[src/rtl/flag_debounce.sv]
// flag_debounce
// Synchronizes an asynchronous, idle-high, possibly bouncing flag into clk and
// debounces it with a consecutive-cycle stability counter.
// A level change is accepted only after it has been seen for DEBOUNCE_CYCLES
// consecutive enabled cycles. A mismatch that ends early is counted as a
// rejected glitch in a saturating 8-bit counter.
module flag_debounce #(
   parameter int SYNC_STAGES     = 2,
   parameter int DEBOUNCE_CYCLES = 16
) (
   input  logic       clk,
   input  logic       rst,
   input  logic       raw_flag,
   input  logic       en,
   input  logic       glitch_clr,
   output logic       clean_flag,
   output logic       busy,
   output logic [7:0] glitch_cnt
);

   // Counter value on which a persisting mismatch is accepted.
   localparam logic [15:0] LAST_CNT = 16'(DEBOUNCE_CYCLES - 1);

   typedef enum logic [0:0] {
      ST_IDLE = 1'b0,
      ST_QUAL = 1'b1
   } state_t;

   logic [SYNC_STAGES-1:0] sync_r;
   logic                   sync_q_s;
   logic                   mismatch_s;
   logic                   reject_s;
   state_t                 state_r;
   logic [15:0]            cnt_r;
   logic                   clean_r;
   logic                   busy_r;
   logic [7:0]             glitch_r;

   assign sync_q_s   = sync_r[SYNC_STAGES-1];
   assign mismatch_s = sync_q_s ^ clean_r;

   assign clean_flag = clean_r;
   assign busy       = busy_r;
   assign glitch_cnt = glitch_r;

   // Synchronizer shift register; resets to the idle-high level and keeps running regardless of en.
   always_ff @(posedge clk or posedge rst) begin
      if (rst) begin
         sync_r <= {SYNC_STAGES{1'b1}};
      end else begin
         sync_r <= {sync_r[SYNC_STAGES-2:0], raw_flag};
      end
   end

   // Qualification FSM: times a mismatch, accepts it after the full window, drops it when it ends early.
   always_ff @(posedge clk or posedge rst) begin
      if (rst) begin
         state_r <= ST_IDLE;
         cnt_r   <= 16'd0;
         clean_r <= 1'b1;
         busy_r  <= 1'b0;
      end else if (!en) begin
         // Disabled: abandon any pending change without counting it as a glitch.
         state_r <= ST_IDLE;
         cnt_r   <= 16'd0;
         busy_r  <= 1'b0;
      end else begin
         case (state_r)
            ST_IDLE: begin
               if (mismatch_s) begin
                  state_r <= ST_QUAL;
                  cnt_r   <= 16'd1;
                  busy_r  <= 1'b1;
               end else begin
                  cnt_r   <= 16'd0;
                  busy_r  <= 1'b0;
               end
            end
            ST_QUAL: begin
               if (mismatch_s && (cnt_r == LAST_CNT)) begin
                  // ACCEPT: the new level persisted for the whole window.
                  clean_r <= sync_q_s;
                  state_r <= ST_IDLE;
                  cnt_r   <= 16'd0;
                  busy_r  <= 1'b0;
               end else if (mismatch_s) begin
                  cnt_r   <= cnt_r + 16'd1;
                  busy_r  <= 1'b1;
               end else begin
                  // REJECT: the level fell back before the window completed.
                  state_r <= ST_IDLE;
                  cnt_r   <= 16'd0;
                  busy_r  <= 1'b0;
               end
            end
            default: begin
               state_r <= ST_IDLE;
               cnt_r   <= 16'd0;
               busy_r  <= 1'b0;
            end
         endcase
      end
   end

   // A REJECT is a match observed while a mismatch is being timed with en high.
   always_comb begin
      reject_s = 1'b0;
      if (en && (state_r == ST_QUAL) && !mismatch_s) begin
         reject_s = 1'b1;
      end else begin
         reject_s = 1'b0;
      end
   end

   // Saturating glitch counter; a clear wins over a simultaneous REJECT.
   always_ff @(posedge clk or posedge rst) begin
      if (rst) begin
         glitch_r <= 8'd0;
      end else if (glitch_clr) begin
         glitch_r <= 8'd0;
      end else if (reject_s && (glitch_r != 8'd255)) begin
         glitch_r <= glitch_r + 8'd1;
      end else begin
         glitch_r <= glitch_r;
      end
   end

endmodule

[config.mk]
export PLATFORM = asap7
export DESIGN_NAME = flag_debounce
export DESIGN_NICKNAME = d
export VERILOG_FILES = /design/src/rtl/flag_debounce.sv
export SDC_FILE = /design/constraint.sdc
export NUM_CORES = 1
export LEC_CHECK = 0
export ABC_AREA = 1
export BUFFER_PORTS_ARGS = -buffer_cell BUFx3_ASAP7_75t_R
export CAP_MARGIN = 15
export CELL_PAD_IN_SITES_DETAIL_PLACEMENT = 1
export CELL_PAD_IN_SITES_GLOBAL_PLACEMENT = 1
export CORE_AREA = 1 1 8.8 9
export CORNER = BC
export CTS_CLUSTER_SIZE = 8
export DETAILED_ROUTE_END_ITERATION = 10
export DIE_AREA = 0 0 9.8 10
export PLACE_DENSITY_LB_ADDON = 0.2
export SETUP_SLACK_MARGIN = 50.0
export SYNTH_ARGS = -nofsm -noshare
export SYNTH_HDL_FRONTEND = slang
export SYNTH_SLANG_ARGS = --single-unit
[constraint.sdc]
# times in ps, capacitances in fF
create_clock -name clk -period 160 [get_ports clk]
set_input_delay 16 -clock clk [delete_from_list [all_inputs] [get_ports clk]]
set_output_delay 16 -clock clk [all_outputs]
set_load 1 [all_outputs]
== After elaboration in Yosys (flattened, before gate mapping) ==
Index checks and enable logic that the tools add are counted.
Word-level totals
  register bits after elaboration: 28
  input bits: 5
  output and inout port bits: 10
Cells by class
  add/subtract/negate cells: 2
  eq/ne operators: 2
  muxes and demuxes: 12
  bitwise logic cells: 2
  reduce and logical (&&, ||, !) cells: 7
Operators with widths (number)
  16-bit 2-to-1 mux: 3
  16-bit case mux with 2 select lines: 1
  16-bit by 1-bit adder with 16-bit output, second input constant: 1
  16-bit by 4-bit == test with 1-bit output, second input constant: 1
  8-bit 2-to-1 mux: 2
  8-bit by 1-bit adder with 8-bit output, second input constant: 1
  8-bit inequality test, second input constant: 1
  1-bit 2-to-1 mux: 5
  1-bit logical AND: 4
  3-bit AND reduction: 1
  1-bit case mux with 2 select lines: 1
  2-bit nonzero test: 1
  1-bit logical NOT: 1
  1-bit NOT: 1
  1-bit bitwise XOR: 1

== Depth between registers and ports, before layout ==
  word-level depth: 7
  depth in mapped cells: 8

== Worst setup path after synthesis ==
No wires, ideal clock.
  path type: register -> register
  start: reg cnt_r[5]
  end: reg cnt_r[13]
  setup time: 15.0 ps
  arrival: 167.9 ps
  data required time: 145.0 ps
  path slack: -22.9 ps
  cell stages (with the launch flop): 9
  buffers on the path: 2
  cell sequence: DFFASRHQNx1 NAND2x1 NOR2x1 NAND2x1 NOR3x2 OR2x2 BUFx6f BUFx12f AOI21x1
Between the ends
  cells in the longest elaborated chain, start to end: 5
Ends and longest elaborated chain
  start, declared: RTL line 34  | logic [15:0] cnt_r;
  start signal, assigned: RTL line 87  | cnt_r <= cnt_r + 16'd1;
  16-bit by 1-bit adder with 16-bit output or 16-bit by 4-bit == test with 1-bit output (tied branches): RTL line 87, 80
  16-bit 2-to-1 mux or 1-bit logical AND (tied branches): RTL line 86, 80
  16-bit 2-to-1 mux *: RTL line 80  | if (mismatch_s && (cnt_r == LAST_CNT)) begin
  16-bit case mux with 2 select lines *: RTL line 68  | case (state_r)
  16-bit 2-to-1 mux *: RTL line 62  | end else if (!en) begin
Mark *: on every way between the ends. The rest lies on a longest branch, timed or not.
A chain may end at the register's enable or synchronous reset.

== Final worst setup path ==
  start: reg glitch_r[3], in the netlist glitch_cnt[3]
  end: reg glitch_r[5], in the netlist glitch_cnt[5]
Between the ends
  cells in the longest elaborated chain, start to end: 3
Ends and longest elaborated chain
  start, declared: RTL line 37  | logic [7:0] glitch_r;
  start signal, assigned: RTL line 122  | glitch_r <= glitch_r + 8'd1;
  start signal, assigned: RTL line 124  | glitch_r <= glitch_r;
  8-bit by 1-bit adder with 8-bit output or 8-bit inequality test (tied branches): RTL line 122, 121
  8-bit 2-to-1 mux or 1-bit logical AND (tied branches): RTL line 121  | end else if (reject_s && (glitch_r != 8'd255)) begin
  8-bit 2-to-1 mux or 2-bit nonzero test (tied branches)
Several ways; a longest one is shown, not always the timed one. The select of a mux whose other input is x is not followed.

==> impl_metrics.ini <==
[finish]
area_delta_synth_final_pct = 45.1
stdcell_count = 353
antennaDiodeCount = 0
finalNetCount = 301
layout-drive-gt1-share_pct = 47.1
regArea_um2 = 10.6
multi_input_area_um2 = 14.0
postLayoutCellArea_um2 = 37.3
fillers = 480

[setup_path]
cp_data_arrival_time_ps = 199
crit_fanout = 7
path_class = register to register
crit_slowest_cell = DFFASRHQNx1
required_ps = 190
max_stage_delay_ps = 54
cp_cell_sequence = NOR2x1, NAND2x2, NOR3x1, AOI21x1, BUFx6f, NAND3x1, NAND2x1
cp-start-kind = register
critPathBufInv = 1
end_kind = register
critPathTopFamily = simple AND/OR/NAND/NOR gates

[power]
p_switching_uw = 118
p_leak_uw = 0.0240
clock_power_share_pct = 39.9
power_frac_comb_pct = 15.2
p_per_area_nw_per_um2 = 9340
p_int_uw = 231
swShare_pct = 33.8
p_seq_share_pct = 44.9
peakVddDrop_v = 0.00334
finalPower_uw = 348

[place]
dpl.hpwl_um = 336
placed_area_um2 = 33.0
post-place-ws_ps = -8.45
gp_congestion = 0.535
numPortBuffers = 14
dpl.cell_count = 317

[floorplan]
core_area_um2 = 60.5
initial_core_util_pct = 42.5
chipWidth_um = 9.80
die_h_um = 10
core.rowCount = 29
die_area_um2 = 98.0
io_pins = 15

[global_route]
grt_pass1_vias = 1811
use_m2_pct = 14.1
grt_pass1_wl_um = 813
m4_usage_pct = 1.48
use_m3_pct = 13.7
grt_max_degree = 24
grt_usage_pct = 6.53
grt_overflow_total = 0
top_usage_layer = M2

[sta]
fin_tns_setup_ps = -129
worstMarginPinSlew_ps = 56.2
rsz0062_at_grt = yes
period_needed_ps = 169
finalSetupViolCount = 22
max_slew_margin_pct = 82.4
drv_slew = 0
finalHoldViolations = 0
setup_ws_ps = -9.50
finClkSkew_ps = 4.14
post-route-period-util_pct = 106
fmax_mhz = 5900

[cts]
ctsLongestPathBuffers = 2
clk_latency_ps = 40
cts-root-buf = BUFx2
clock_sinks = 28
numCtsBuffers = 3
path_clk_slew_ps = 37
cts_tree = done
htreeDepth = 1

[outcome]
violations = setup timing
status = finished, violations left

[route]
drt_iter0_drc = 20
dr.pass1.iters = 2
wl_per_cell_um = 1.43
vias = 1857
routed_wl_um = 504
vias_per_cell = 5.26
ant_nets = 0
drc = 0

[synthesis]
synth.cell_area_um2 = 25.7
ys_types = 27
synth_seq_cells = 28
avgSynthCellArea_um2 = 0.141
synth_cells = 182
yosys_warnings = 1
ys_seq_area_share_pct = 41.3

[flow_run]
drv_cap = 0

[min_path]
min_path_type = input pin to asynchronous set/reset pin
[synthesized netlist by cell type]
cell type | count | area, um2
INVx1 | 28 | 1.22
NOR3x2 | 1 | 0.292
AO31x2 | 1 | 0.233
AND4x1 | 3 | 0.306
OR4x1 | 1 | 0.102
NOR2x2 | 1 | 0.146
OR2x2 | 2 | 0.175
BUFx2 | 1 | 0.0729
AO21x1 | 5 | 0.437
AND2x2 | 4 | 0.350
XOR2x2 | 11 | 1.76
NAND2x1 | 28 | 2.45
DFFASRHQNx1 | 28 | 10.6
INVx2 | 2 | 0.117
BUFx6f | 1 | 0.146
NOR2x1 | 30 | 2.62
BUFx12f | 1 | 0.262
OA21x2 | 1 | 0.102
XNOR2x2 | 4 | 0.642
OR3x1 | 1 | 0.0875
TIEHIx1 | 1 | 0.0437
OAI21x1 | 6 | 0.700
NAND2x2 | 2 | 0.292
AND3x1 | 2 | 0.175
NOR3x1 | 2 | 0.321
AOI21x1 | 9 | 1.05
NAND3x1 | 6 | 0.962
[worst paths after layout]
check                                     end           from  cells past startpoint  slack (ps)
worst min register to register      sync_r[1]      sync_r[0]                      1          32
min in group clk                glitch_cnt[6]     glitch_clr                      5           6
max in group asynchronous            cnt_r[9]            rst                      5         108
worst max-delay path            glitch_cnt[5]  glitch_cnt[3]                      7          -9
worst max register to register  glitch_cnt[5]  glitch_cnt[3]                      7          -9
worst min-delay path                sync_r[0]            rst                      4           3
[per-layer routing]
metal  vias to the layer above  share of wire (%)  wire length (um)
M7                           -                  0                 0
M6                           0                  0                 0
M5                           0                2.8                14
M4                          13                4.6                23
M3                          43                 52               264
M2                        1050                 40               202
M1                         751                  -                 -
[layout by cell type, fill, tap and decap left out]
cell / n
DFFASRHQNx1: 28
INVx5: 1
OR3x1: 1
BUFx6f: 8
AND4x1: 3
AND2x4: 1
BUFx8: 1
INVx1: 18
NAND2x2: 8
AO31x2: 1
AO21x1: 5
OA21x2: 1
OAI21x1: 6
BUFx3: 68
NOR3x1: 2
BUFx2: 11
NAND2x1: 22
TIEHIx1: 28
NOR2x1: 26
INVx3: 2
OR4x1: 1
NAND3x2: 1
BUFx4f: 1
AND2x2: 3
AOI21x1: 9
NOR2x2: 5
AND3x1: 2
INVx2: 9
NAND3x1: 5
OR2x2: 2
XOR2x2: 11
NOR3x2: 1
XNOR2x2: 4
[sequential cells by signal, summed over array words and instances (netlist names)]
name and count:
sync_r 2, clean_flag 1, busy 1, glitch_cnt 8, cnt_r 16
[power by group through the flow]
stage	registers, uW	clock network [uW]	logic [uW]
floorplan	162	0	29.4
global placement	161	0	41.8
detailed placement	161	0	42.0
CTS	156	139	51.7
global route	156	147	55.9
finish	156	139	53.0
[area by class of cell]
cell class	instances	share of cell area (%)
tie	28	3.29
multi-input combinational	120	37.5
sequential	28	28.5
clock buffer	4	1.06
tap	58	4.54
timing repair buffer	85	21.0
inverter	30	4.18
[cells by family (layout without fill, tap and decap cells)]
kind of cell	Yosys count	after routing	share of synthesized area, %
and+or+nand+nor	83	83	32.2
buffers and inverters	33	119	7.09
DFF	28	28	41.3
AOI/OAI and AO/OA	22	22	9.82
xor gates and xnor gates	15	15	9.36
other	1	28	0.170
[worst min-delay path: cells and delay by family]
kind | cells | cell delay, ps
buffers and inverters | 4 | 49
[stage by stage]
step | hold WS [ps] | util [%]
6_report | 2.78 | 61.7
5_1_grt | 2.49 | 61.7
4_1_cts | 2.82 | 59.9
3_5_place_dp | 16.3 | 54.5
3_3_place_gp | 16.2 | 54.5
2_1_floorplan | 6.03 | -
[repair_timing]
item / 4_1_cts / 5_1_grt
setup buffers: 16 / 8
setup endpoints to repair: 36 / 36
endpoints found under the hold margin: 10 / 0
pin swaps: 14 / 14
resized for setup: 23 / 9
hold buffers: 8 / 0
No activity file was read; power rests on OpenSTA's default activity.
